--- src/rtl/sprite_pkg.sv ---
// Shared types and constants for the sprite scan/render sequencer.
package sprite_pkg;

    localparam int NUM_SLOTS    = 10;
    localparam int NUM_OAM      = 40;
    localparam int LINE_W       = 4;
    localparam int OBJ_Y_OFFSET = 16;
    localparam int OBJ_H_SHORT  = 8;
    localparam int OBJ_H_TALL   = 16;

    typedef struct packed {
        logic              valid;
        logic [5:0]        idx;
        logic [LINE_W-1:0] line;
        logic [7:0]        x;
    } slot_t;

    typedef enum logic [2:0] {
        IDLE   = 3'd0,
        SCAN_A = 3'd1,
        SCAN_B = 3'd2,
        RENDER = 3'd3,
        FETCH  = 3'd4
    } state_t;

    // OAM Y is stored offset by 16, so the row inside the sprite is ly + 16 - y (mod 512).
    function automatic logic [8:0] y_diff(input logic [7:0] ly, input logic [7:0] y);
        return {1'b0, ly} + 9'(OBJ_Y_OFFSET) - {1'b0, y};
    endfunction

endpackage

--- src/rtl/sprite_slot_match.sv ---
// Compares every valid slot X against the pixel counter; lowest slot number wins.
module sprite_slot_match
    import sprite_pkg::*;
(
    input  slot_t [NUM_SLOTS-1:0] slots,
    input  logic                  enable,
    input  logic [7:0]            pix_x,
    output logic                  hit,
    output logic [3:0]            hit_slot
);

    always_comb begin
        hit      = 1'b0;
        hit_slot = '0;
        // Walk downward so the last assignment is the lowest matching slot.
        for (int i = NUM_SLOTS - 1; i >= 0; i--) begin
            if (enable && slots[i].valid && (slots[i].x == pix_x)) begin
                hit      = 1'b1;
                hit_slot = 4'(i);
            end
        end
    end

endmodule

--- src/rtl/sprite_scan_ctrl.sv ---
// OAM scan allocates up to 10 sprites for the line; rendering fetches them as X matches.
module sprite_scan_ctrl
    import sprite_pkg::*;
(
    input  logic       clk,
    input  logic       nreset,
    input  logic       scan_start,
    input  logic [7:0] ly,
    input  logic       obj_tall,
    output logic [5:0] oam_idx,
    input  logic [7:0] oam_y,
    input  logic [7:0] oam_x,
    output logic       scanning,
    output logic       scan_done,
    output logic [3:0] slot_count,
    input  logic       render_en,
    input  logic [7:0] pix_x,
    output logic       stall,
    output logic       fetch_req,
    output logic [5:0] fetch_idx,
    output logic [3:0] fetch_line,
    input  logic       fetch_ack,
    output logic [2:0] dbg_state
);

    state_t                state_q, state_d;
    logic [5:0]            idx_q, idx_d;
    slot_t [NUM_SLOTS-1:0] slots_q, slots_d;
    logic [3:0]            slot_count_q, slot_count_d;
    logic                  scan_done_q, scan_done_d;
    logic                  fetch_req_q, fetch_req_d;
    logic [5:0]            fetch_idx_q, fetch_idx_d;
    logic [3:0]            fetch_line_q, fetch_line_d;
    logic [3:0]            fetch_slot_q, fetch_slot_d;

    logic                  match_hit;
    logic [3:0]            match_slot;
    logic [8:0]            diff;
    logic                  y_hit;

    sprite_slot_match u_match (
        .slots    (slots_q),
        .enable   (render_en && (state_q == RENDER)),
        .pix_x    (pix_x),
        .hit      (match_hit),
        .hit_slot (match_slot)
    );

    assign diff  = y_diff(ly, oam_y);
    assign y_hit = diff < (obj_tall ? 9'(OBJ_H_TALL) : 9'(OBJ_H_SHORT));

    always_comb begin
        state_d      = state_q;
        idx_d        = idx_q;
        slots_d      = slots_q;
        slot_count_d = slot_count_q;
        scan_done_d  = 1'b0;
        fetch_req_d  = fetch_req_q;
        fetch_idx_d  = fetch_idx_q;
        fetch_line_d = fetch_line_q;
        fetch_slot_d = fetch_slot_q;

        if (scan_start) begin
            state_d      = SCAN_A;
            idx_d        = '0;
            slot_count_d = '0;
            fetch_req_d  = 1'b0;
            for (int i = 0; i < NUM_SLOTS; i++) begin
                slots_d[i].valid = 1'b0;
            end
        end else begin
            case (state_q)
                SCAN_A: state_d = SCAN_B;
                SCAN_B: begin
                    // Entries past a full store are still walked so scan length never varies.
                    if (y_hit && (slot_count_q < 4'(NUM_SLOTS))) begin
                        for (int i = 0; i < NUM_SLOTS; i++) begin
                            if (4'(i) == slot_count_q) begin
                                slots_d[i].valid = 1'b1;
                                slots_d[i].idx   = idx_q;
                                slots_d[i].line  = diff[3:0];
                                slots_d[i].x     = oam_x;
                            end
                        end
                        slot_count_d = slot_count_q + 4'd1;
                    end
                    if (idx_q == 6'(NUM_OAM - 1)) begin
                        state_d     = RENDER;
                        scan_done_d = 1'b1;
                    end else begin
                        idx_d   = idx_q + 6'd1;
                        state_d = SCAN_A;
                    end
                end
                RENDER: begin
                    if (match_hit) begin
                        for (int i = 0; i < NUM_SLOTS; i++) begin
                            if (4'(i) == match_slot) begin
                                fetch_idx_d  = slots_q[i].idx;
                                fetch_line_d = slots_q[i].line;
                            end
                        end
                        fetch_slot_d = match_slot;
                        fetch_req_d  = 1'b1;
                        state_d      = FETCH;
                    end
                end
                FETCH: begin
                    if (fetch_ack) begin
                        for (int i = 0; i < NUM_SLOTS; i++) begin
                            if (4'(i) == fetch_slot_q) begin
                                slots_d[i].valid = 1'b0;
                            end
                        end
                        fetch_req_d = 1'b0;
                        state_d     = RENDER;
                    end
                end
                default: state_d = state_q;
            endcase
        end
    end

    always_ff @(posedge clk or negedge nreset) begin
        if (!nreset) begin
            state_q      <= IDLE;
            idx_q        <= '0;
            slots_q      <= '0;
            slot_count_q <= '0;
            scan_done_q  <= 1'b0;
            fetch_req_q  <= 1'b0;
            fetch_idx_q  <= '0;
            fetch_line_q <= '0;
            fetch_slot_q <= '0;
        end else begin
            state_q      <= state_d;
            idx_q        <= idx_d;
            slots_q      <= slots_d;
            slot_count_q <= slot_count_d;
            scan_done_q  <= scan_done_d;
            fetch_req_q  <= fetch_req_d;
            fetch_idx_q  <= fetch_idx_d;
            fetch_line_q <= fetch_line_d;
            fetch_slot_q <= fetch_slot_d;
        end
    end

    assign oam_idx    = idx_q;
    assign scanning   = (state_q == SCAN_A) || (state_q == SCAN_B);
    assign scan_done  = scan_done_q;
    assign slot_count = slot_count_q;
    assign fetch_req  = fetch_req_q;
    assign fetch_idx  = fetch_idx_q;
    assign fetch_line = fetch_line_q;
    // Holds the pixel counter from the match cycle until the fetch is acknowledged.
    assign stall      = fetch_req_q | match_hit;
    assign dbg_state  = state_q;

endmodule
--- config.mk ---
export PLATFORM = ihp-sg13g2
export DESIGN_NAME = sprite_scan_ctrl
export DESIGN_NICKNAME = d
export VERILOG_FILES = /design/src/rtl/sprite_pkg.sv /design/src/rtl/sprite_slot_match.sv /design/src/rtl/sprite_scan_ctrl.sv
export SDC_FILE = /design/constraint.sdc
export NUM_CORES = 1
export LEC_CHECK = 0
export BUFFER_PORTS_ARGS = -buffer_cell sg13g2_buf_1
export CAP_MARGIN = 20
export CORE_MARGIN = 25
export CORE_UTILIZATION = 61
export DETAILED_ROUTE_END_ITERATION = 6
export PLACE_DENSITY = 0.83
export RECOVER_POWER = 100
export SYNTH_ARGS = -nofsm -noshare
export SYNTH_HDL_FRONTEND = slang
export SYNTH_HIERARCHICAL = 1
export SYNTH_SLANG_ARGS = --single-unit
--- constraint.sdc ---
create_clock -name clk -period 2.7 [get_ports clk]
set_input_delay 0.135 -clock clk [delete_from_list [all_inputs] [get_ports clk]]
set_output_delay 0.135 -clock clk [all_outputs]
set_load 0.1 [all_outputs]
# Yosys cells after proc, flatten, opt, wreduce, memory -nomap -nowiden
# Cells that the tools add are included.
[totals]
inputBits = 38
out_inout_bits = 27
register_bits = 219
[classes]
mux = 110
n_lt_le_gt_ge = 2
n_addsub = 4
bitwise = 2
reduce_logical = 58
eq_ne = 66
[ops]
columns = ["cell", "n"]
rows = [
  ["19-bit two-way mux", 10],
  ["190-bit two-way mux", 1],
  ["4-bit two-way mux", 23],
  ["8-bit == test", 10],
  ["6-bit two-way mux", 13],
  ["3-bit != test, second input constant", 23],
  ["5-bit AND reduction", 10],
  ["3-bit by 4-bit == test with 1-bit output, first input constant", 12],
  ["1-bit two-way mux", 46],
  ["4-bit AND reduction", 11],
  ["2-bit by 4-bit == test with 1-bit output, first input constant", 6],
  ["4-bit == test, first input constant", 6],
  ["1-bit logical AND", 22],
  ["1-bit one-hot mux with 2 select lines", 11],
  ["1-bit by 4-bit == test with 1-bit output, first input constant", 3],
  ["4-bit zero test", 3],
  ["3-bit one-hot mux with 4 select lines", 1],
  ["10-bit nonzero test", 1],
  ["8-bit by 5-bit adder with 9-bit output, second input constant", 1],
  ["9-bit by 5-bit < comparator with 1-bit output", 1],
  ["3-bit two-way mux", 3],
  ["3-bit AND reduction", 3],
  ["9-bit by 8-bit subtractor with 9-bit output", 1],
  ["6-bit by 1-bit adder with 6-bit output, second input constant", 1],
  ["other kinds (16)", 20],
]

# Longest topological paths before layout
# Gate-level depths: netlist (run 1).
[depth]
depth_word = 25
ltp_mapped = 20
mapped_depth_nobuf = 16

# Hierarchy
# The synthesis (run 1) kept the hierarchy.
[modules_own_cells]
columns = ["module", "seq_area_each_um2", "area_each_um2", "cells_per_inst", "n_inst"]
rows = [
  ["sprite_scan_ctrl", 10728.5, 18555.0, 884, 1],
  ["sprite_slot_match", 0.0, 2108.3, 141, 1],
]

# Least setup slack after synthesis (run 1)
# Ideal clock, no wire load.
[synth_timing]
path_type = "register to register"
start = "register state_q[1] (netlist: dbg_state[1])"
end = "register fetch_idx_q[0] (netlist: fetch_idx[0])"
arrival_ns = 2.379
setup_slack_ns = 0.195
path_buffers = 4
stages_incl_launch_ff = 21
synth_period_minus_slack_ns = 2.505
setup_time_ns = 0.126
path_cell_list = "dfrbpq_1 buf_1 nor2b_1 and3_1 buf_8 and2_2 nand4_1 o21ai_1 a21oi_1 o21ai_1 nand2_1 a21oi_2 buf_1 inv_1 nor2_1 buf_1 a22oi_1 a21oi_1 o21ai_1 a22oi_1 o21ai_1"
[synth_between]
elab_chain_len = 24
[synth_lines]
columns = ["item", "line", "rtl"]
rows = [
  ["from (decl)", "sprite_scan_ctrl.sv:26", "state_t state_q, state_d;"],
  ["from (signal assigned)", "sprite_scan_ctrl.sv:136", "state_q <= state_d;"],
  ["3-bit by 2-bit == test with 1-bit output (*)", "sprite_scan_ctrl.sv:43", ".enable (render_en && (state_q == RENDER)),"],
  ["1-bit logical AND (*)", "sprite_scan_ctrl.sv:43", ""],
  ["1-bit logical AND (2 in series)", "sprite_slot_match.sv:17", "if (enable && slots[i].valid && (slots[i].x == pix_x)) begin"],
  ["4-bit two-way mux (9 in series)", "sprite_slot_match.sv:17", ""],
  ["4-bit two-way mux (*)", "sprite_slot_match.sv:17", ""],
  ["net match_slot[0]", "sprite_scan_ctrl.sv:37", "logic [3:0] match_slot;"],
  ["1-bit by 4-bit == test with 1-bit output", "sprite_scan_ctrl.sv:98", "if (4'(i) == match_slot) begin"],
  ["6-bit two-way mux (9 in series)", "sprite_scan_ctrl.sv:98", ""],
  ["to (signal assigned)", "sprite_scan_ctrl.sv:142", "fetch_idx_q <= fetch_idx_d;"],
  ["to (decl)", "sprite_scan_ctrl.sv:32", "logic [5:0] fetch_idx_q, fetch_idx_d;"],
]
# The timed path passes the listed nets; every way through them passes the cells marked *.
# A chain may end at the register's enable or synchronous reset.

# Final worst setup path (run 1)
[layout_timing]
start = "register slots_q[19] in the netlist's numbering"
end = "register fetch_idx_q[2] (netlist: fetch_idx[2])"
[layout_between]
elab_chain_len = 14
[layout_lines]
columns = ["item", "line", "rtl"]
rows = [
  ["from (decl)", "sprite_scan_ctrl.sv:28", "slot_t [NUM_SLOTS-1:0] slots_q, slots_d;"],
  ["from (signal assigned)", "sprite_scan_ctrl.sv:138", "slots_q <= slots_d;"],
  ["8-bit == test (*)", "sprite_slot_match.sv:17", ""],
  ["1-bit logical AND (*)", "sprite_slot_match.sv:17", ""],
  ["4-bit two-way mux (*) (2 in series)", "sprite_slot_match.sv:17", ""],
  ["net match_slot[3]", "sprite_scan_ctrl.sv:37", ""],
  ["1-bit by 4-bit == test with 1-bit output", "sprite_scan_ctrl.sv:98", ""],
  ["6-bit two-way mux (9 in series)", "sprite_scan_ctrl.sv:98", ""],
]
# Marks and branches as above.

==> results of run 1 <==
[Yosys cell counts (all sizes together)]
cell type / n / share of area (%)
dfrbpq: 219 / 52
mux2: 195 / 17
buf: 89 / 5.0
nor2: 57 / 2.0
xnor2: 52 / 3.7
o21ai: 48 / 2.1
nand2: 46 / 1.6
xor2: 45 / 3.2
inv: 39 / 1.0
a21oi: 33 / 1.5
nand4: 30 / 1.6
a22oi: 24 / 1.3
nor2b: 24 / 1.1
a221oi: 23 / 1.6
nand2b: 22 / 0.99
nand3: 20 / 0.88
nor3: 18 / 0.86
nor4: 12 / 1.0
and2: 6 / 0.28
or4: 6 / 0.42
and4: 5 / 0.36
or2: 5 / 0.22
a21o: 2 / 0.12
and3: 2 / 0.12
nand3b: 2 / 0.12
or3: 1 / 0.061
[layout make-up]
class | instances | area share (%)
Sequential cell | 219 | 47.4
Multi-Input combinational cell | 678 | 38.6
Timing Repair Buffer | 208 | 6.71
Clock buffer | 34 | 6.34
Inverter | 39 | 0.939
[kinds of logic (layout without fill, tap and decap cells)]
logic type | Yosys count | count (layout)
compound gates | 130 | 130
xor+xnor | 97 | 97
buf+inv | 128 | 281
flops | 219 | 219
mux | 195 | 195
simple gates | 256 | 256
[metrics by stage]
stage	std cells	util, %	power (mW)	setup slack (ps)
global placement	1144	63.7	4.76	182
detailed placement	1144	63.7	4.77	16.9
floorplan	1025	-	4.66	195
finish	1178	68.0	7.35	202
global route	1178	68.0	7.47	19.6
CTS	1178	68.0	7.33	194
[worst max-delay path, stage by stage (launching register included)]
cell      delay (ps)
dfrbpq_1         190
xnor2_1          200
nand4_1          200
nor4_2           180
nand4_1          220
nand2_1          100
or2_1            140
nor3_2            90
or2_1            180
buf_1            170
o21ai_1          120
nand3_1          100
a21oi_1          130
o21ai_1          110
a22oi_1          150
o21ai_1           90
[sequential cells by signal (all words and copies together), names as in the netlist]
register and count:
slot_count 4, scan_done 1, oam_idx 6, fetch_line 4
dbg_state 3, fetch_req 1, fetch_slot_q 4, slots_q 190
fetch_idx 6
[per-layer routing]
layer / vias to the layer above / global-route usage, % / routed length [um]
Metal5: - / 0 / 0
Metal4: 0 / 0.135 / 1540
Metal3: 287 / 15.4 / 18400
Metal2: 3884 / 23.4 / 19800
Metal1: 4074 / - / -
[power groups by stage]
stage               Combinational [mW]  Clock [mW]  Sequential (mW)
floorplan                        0.185           0             4.48
global placement                 0.296           0             4.46
finish                           0.309        2.61             4.43
CTS                              0.305        2.60             4.43
detailed placement               0.303           0             4.47
global route                     0.336        2.71             4.43
[timing repair]
| action | CTS | global route |
|---|---|---|
| endpoints found under the setup margin | 0 | 3 |
| gates resized for setup | 0 | 5 |
| endpoints found under the hold margin | 0 | 0 |
| setup buffers | 0 | 0 |
| hold buffers | 0 | 0 |
[cell usage in the layout, fill, tap and decap left out, drive strengths merged]
master,synthesis,layout
nor2,57,57
and2,6,6
nand2b,22,22
xnor2,52,52
a221oi,23,23
nor2b,24,24
and3,2,2
o21ai,48,48
nor4,12,12
inv,39,39
or2,5,5
a22oi,24,24
nand4,30,30
or4,6,6
nand2,46,46
xor2,45,45
nor3,18,18
or3,1,1
nand3,20,20
a21o,2,2
mux2,195,195
a21oi,33,33
nand3b,2,2
and4,5,5
dfrbpq,219,219
buf,89,242
[worst paths after layout]
path / to / slack, ps
setup / recovery: fetch_idx[2] / 200
hold / removal: slots_q[62] / 50
setup reg to reg: fetch_idx[2] / 200
hold reg to reg: fetch_idx[3] / 280
max in group asynchronous: slots_q[22] / 1620
min in group asynchronous: slots_q[163] / 180
==> results.tsv, run 1 <==
stage	metric	value	unit
global_routing	overflow	0	
route	ant_nets	0	
yosys	synthesis.area	0.0207	mm2
route	wire_per_inst	33.8	um
sta	setup_violations	0	
cells_and_area	final_nets	1217	
yosys	synth_comb_area_leader	multiplexers	
yosys	avgSynthCellArea	20.2	um2
floorplan	core_area	0.0333	mm2
setup_path	reg2reg_depth	15	
setup_path	start_kind	flop	
min_path	min_path_type	primary input to flop	
floorplan	start_util	62.1	%
yosys	ys_warn_count	4	
cells_and_area	antenna_cells	0	
place	place_congestion	0.518	
sta	worst_hold_slack	51.4	ps
clock_network	cts_buffers	33	
power	internal-power	6.20	mW
clock_network	clk_pin_slew_worst_paths	30	ps
clock_network	cts.sinks	219	
place	numPortBuffers	64	
route	initialDrtViolationCount	542	
power	pwr-share-clk	35.5	%
yosys	synth.distinct_cells	36	
sta	drv_slew	0	
route	avgViaCountPerCell	7.00	
setup_path	endpoint_kind	flop	
yosys	ys_ff_latch	219	
clock_network	cts_root_buf	buf_8	
setup_path	cp.arrival	2680	ps
sta	rsz0062_at_grt	false	
cells_and_area	postLayoutCellArea	0.0226	mm2
route	firstDrtPassIters	4	
min_path	worstHoldStart	oam_x[5]	
sta	worst_slew_pin_slew	563	ps
global_routing	grt_pass1_vias	8411	
global_routing	grt_pass1_wl	60800	um
global_routing	antenna_found_initial	0	
place	dp_hpwl	30500	um
sta	hold_viol	0	
route	vias	8245	
setup_path	r2r-start	slots_q[19]	
sta	min_period	2500	ps
sta	finalClockSkew	8.11	ps
cells_and_area	multiInputGateArea	0.00873	mm2
sta	tns	0	ps
route	route.detailed.drc	0	
cells_and_area	area_delta_synth_final	9.46	%
yosys	synth_compound_area_share	6.58	%
setup_path	cp-startpoint	slots_q[19]	
yosys	synthMuxAreaShare	17.1	%
run	max_cap_violations	0	
power	power.leakage	824	nW
global_routing	grt_usage	9.50	%
power	netSwitchingPower	1.15	mW
sta	drv_fanout	0	
power	combinationalPowerShare	4.2	%
floorplan	die_x	234	um
yosys	synth_xor_area_share	6.81	%
global_routing	grt_max_degree	9	
floorplan	die_h	234	um
floorplan	taps	0	
floorplan	io_pins	65	
sta	maxSlewHeadroom	77.5	%
sta	fmax	400	MHz
floorplan	die_area	0.0548	mm2
power	seqPwrFrac	60.3	%
yosys	yosysSeqAreaShare	51.9	%
clock_network	cts_tree	built	
cells_and_area	ff_latch_area	0.0107	mm2
yosys	syn-num-nets	1063	
cells_and_area	n_fill_cell	1441	
power	peakVddDrop	4.68	mV
clock_network	htree_levels	2	
route	totalWireLength	39800	um
floorplan	num_rows	48	
status	outcome	complete, no violations	
place	dpl_cell_area	0.0212	mm2
yosys	synth_cells	1025	
clock_network	clkLatencyLatePin	310	ps
power	p_sw_share	15.6	%
cells_and_area	drive_gt1_share	4.67	%
sta	timing.final.crit_share	92.5	%
power	p_per_area	325	mW/mm2
setup_path	path_class	flop to flop	
min_path	hold_depth	2	
setup_path	cp_max_fo	8	
setup_path	worstPathRequired	2880	ps
yosys	yosys.area_share.simple	11.6	%
clock_network	clock_tree.buffer_depth	3	
Power figures use the tool's default switching activity.
==> run 2: changes to the inputs <==
--- a/config.mk
+++ b/config.mk
@@ -13,3 +13,2 @@
 export PLACE_DENSITY = 0.83
-export RECOVER_POWER = 100
 export SYNTH_ARGS = -nofsm -noshare
==> constraint.sdc (replaced) <==
create_clock -name clk -period 2.7 [get_ports clk]
set_input_delay 0.54 -clock clk [delete_from_list [all_inputs] [get_ports clk]]
set_output_delay 0.54 -clock clk [all_outputs]
set_load 0.1 [all_outputs]
==> run 2 against run 1 <==
Effect of this change: combinational power increased by 2%; critical path depth decreased by 5; register-to-register slack better by 160 ps; clock power fell by 2%; worst setup slack lost 77 ps; core utilization increased by 1.1 points; via count decreased by 0.13%; largest power group unchanged; highest routed layer unchanged.
==> results.tsv, run 2 (synthesized netlist as in run 1, its figures left out) <==
stage	metric	value	unit	change
cells_and_area	final_nets	1239		+1.8%
route	route.detailed.drc	0		unchanged
floorplan	core_area	0.0333	mm2	unchanged
setup_path	endpoint_kind	output port		
route	initialDrtViolationCount	606		+12%
power	peakVddDrop	4.56	mV	-2.6%
sta	hold_viol	0		unchanged
cells_and_area	fin_util	69.1	%	+1.1 points
sta	drv_slew	0		unchanged
clock_network	cts_root_buf	buf_8		
setup_path	cp_slowest_cell	or4_1		
global_routing	grt_max_degree	9		unchanged
sta	setup_violations	0		unchanged
floorplan	io_pins	65		unchanged
sta	fmax	388	MHz	-3.0%
setup_path	crit_path_cell_trace	buf_1 > buf_1 > xor2_1 > nor4_2 > and4_2 > nor2_1 > nand2b_1 > or4_1 > or2_1 > buf_8		
setup_path	cp-startpoint	pix_x[0]		
power	p_per_area	318	mW/mm2	-2.0%
clock_network	cts_tree	built		
setup_path	path_class	primary input to output port		
global_routing	grt_pass1_vias	8502		+1.1%
setup_path	crit_top_cell	buf_1		
cells_and_area	drive_gt1_share	7.75	%	+3.1 points
setup_path	worst-path-buf-inv	3		+2
route	firstDrtPassIters	5		+1
cells_and_area	layout_commonest_cell	dfrbpq_1		
clock_network	clk_pin_slew_worst_paths	30	ps	about the same
route	avgViaCountPerCell	6.86		-2.0%
global_routing	overflow	0		unchanged
floorplan	taps	0		unchanged
setup_path	cp_max_fo	7		-1
min_path	min_path_type	flop to flop		
clock_network	clock_tree.buffer_depth	3		unchanged
cells_and_area	n_fill_cell	1387		-3.7%
run	max_cap_violations	0		unchanged
status	outcome	complete, no violations		
floorplan	die_area	0.0548	mm2	unchanged
place	numPortBuffers	64		unchanged
place	place_congestion	0.540		+4.4%
setup_path	worstPathRequired	2160	ps	-720 ps
route	vias	8234		-0.13%
clock_network	cts_hold_buf	0		unchanged
place	dp_hpwl	30100	um	-1.3%
sta	rsz0062_at_grt	false		
floorplan	num_rows	48		unchanged
setup_path	cp.arrival	2040	ps	-640 ps
power	power.leakage	815	nW	-1.1%
setup_path	r2r-start	dbg_state[1]		
setup_path	start_kind	primary input		
clock_network	cts_buffers	33		unchanged
floorplan	start_util	62.1	%	unchanged
route	routed.top_layer	Metal4		
sta	timing.final.crit_share	95.4	%	+2.9 points
cells_and_area	largest_reg_flops	190		unchanged
sta	drv_fanout	0		unchanged
setup_path	critPathMaxStageDelay	310	ps	+90 ps
route	wire_per_inst	32.2	um	-4.5%
floorplan	die_h	234	um	unchanged
route	wl_metal2	19400	um	-2.4%
setup_path	cp_top_family	simple AND/OR/NAND/NOR gates		
route	ant_nets	0		unchanged
global_routing	antenna_found_initial	0		unchanged
floorplan	die_x	234	um	unchanged
sta	min_period	2580	ps	+77.5 ps
sta	maxSlewHeadroom	76.4	%	-1.1 points
clock_network	clkLatencyLatePin	300	ps	about the same
route	metal3WireLength	17800	um	-3.2%
cells_and_area	final_cell_mix	dfrbpq_1 (219), mux2_1 (195), buf_1 (186)		
clock_network	htree_levels	2		unchanged
sta	finalClockSkew	7.78	ps	-0.327 ps
route	wl_metal4	1530	um	-0.20%
global_routing	grt_pass1_wl	60300	um	-0.76%
sta	worst_slew_pin_slew	591	ps	+27.7 ps
cells_and_area	area_delta_synth_final	11.2	%	
clock_network	cts.sinks	219		unchanged
route	totalWireLength	38700	um	-2.7%
cells_and_area	antenna_cells	0		unchanged
global_routing	grt_usage	9.36	%	-0.14 points
cells_and_area	largest_register	slots_q		
place	dpl_cell_area	0.0215	mm2	+1.6%
cells_and_area	postLayoutCellArea	0.0230	mm2	+1.6%
min_path	worstHoldStart	fetch_idx[2]		
[run 2: changes by cell type in the layout (fill, tap and decap cells not counted), moves of 6 or more]
cell   change
buf_1     -18
buf_8      +8
buf_4      +6
buf_2     +26
[run 2: metal layers]
layer	vias up	global-route usage, %
Metal5	-	0
Metal4	0	0.167
Metal3	258	15.3
Metal2	3867	22.8
Metal1	4109	-
[run 2: area by class of cell]
cell class                 count  area (um2)  area share (%)
inverter                      39         212           0.924
sequential                   219       10700            46.7
multi-input combinational    678        8710            37.9
clock buffer                  34        1430            6.24
timing repair buffer         230        1900            8.26
[run 2: worst reg2reg max path, delay by kind of cell, from the launching register on]
family / cells / stage delay (ps)
buffers and inverters: 3 / 460
AOI/OAI and AO/OA: 6 / 580
and+or+nand+nor: 7 / 1000
DFF: 1 / 200
[run 2: path summary, 6_finish.rpt]
kind / endpoint / slack, ps / depth (start not counted)
min reg2reg: fetch_idx[2] / 290 / 2
max reg2reg: fetch_idx[3] / 360 / 16
max: stall / 120 / 10
min in group asynchronous: slots_q[172] / 650 / 1
min: fetch_idx[2] / 290 / 2
max in group asynchronous: oam_idx[3] / 1270 / 4
[run 2: report_power, final]
group | switching, mW | total [mW] | internal [mW]
Sequential | 0.0124 | 4.43 | 4.42
Combinational | 0.210 | 0.314 | 0.104
Clock | 0.886 | 2.57 | 1.69
[run 2: metrics by stage]
stage	setup WS [ps]	cells	setup TNS, ps	hold slack, ps	power (mW)
finish	124	1200	0	288	7.32
global route	41.5	1200	0	300	7.45
CTS	10.9	1200	0	286	7.31
detailed placement	-69.5	1166	-383	279	4.77
global placement	-40.4	1166	-127	273	4.77
floorplan	195	1025	0	262	4.66
[run 2: timing repair]
| item | CTS | global route |
|---|---|---|
| endpoints found under the setup margin | 1 | 1 |
| pin swaps | 0 | 5 |
| setup buffers | 0 | 1 |
| gates resized for setup | 1 | 4 |
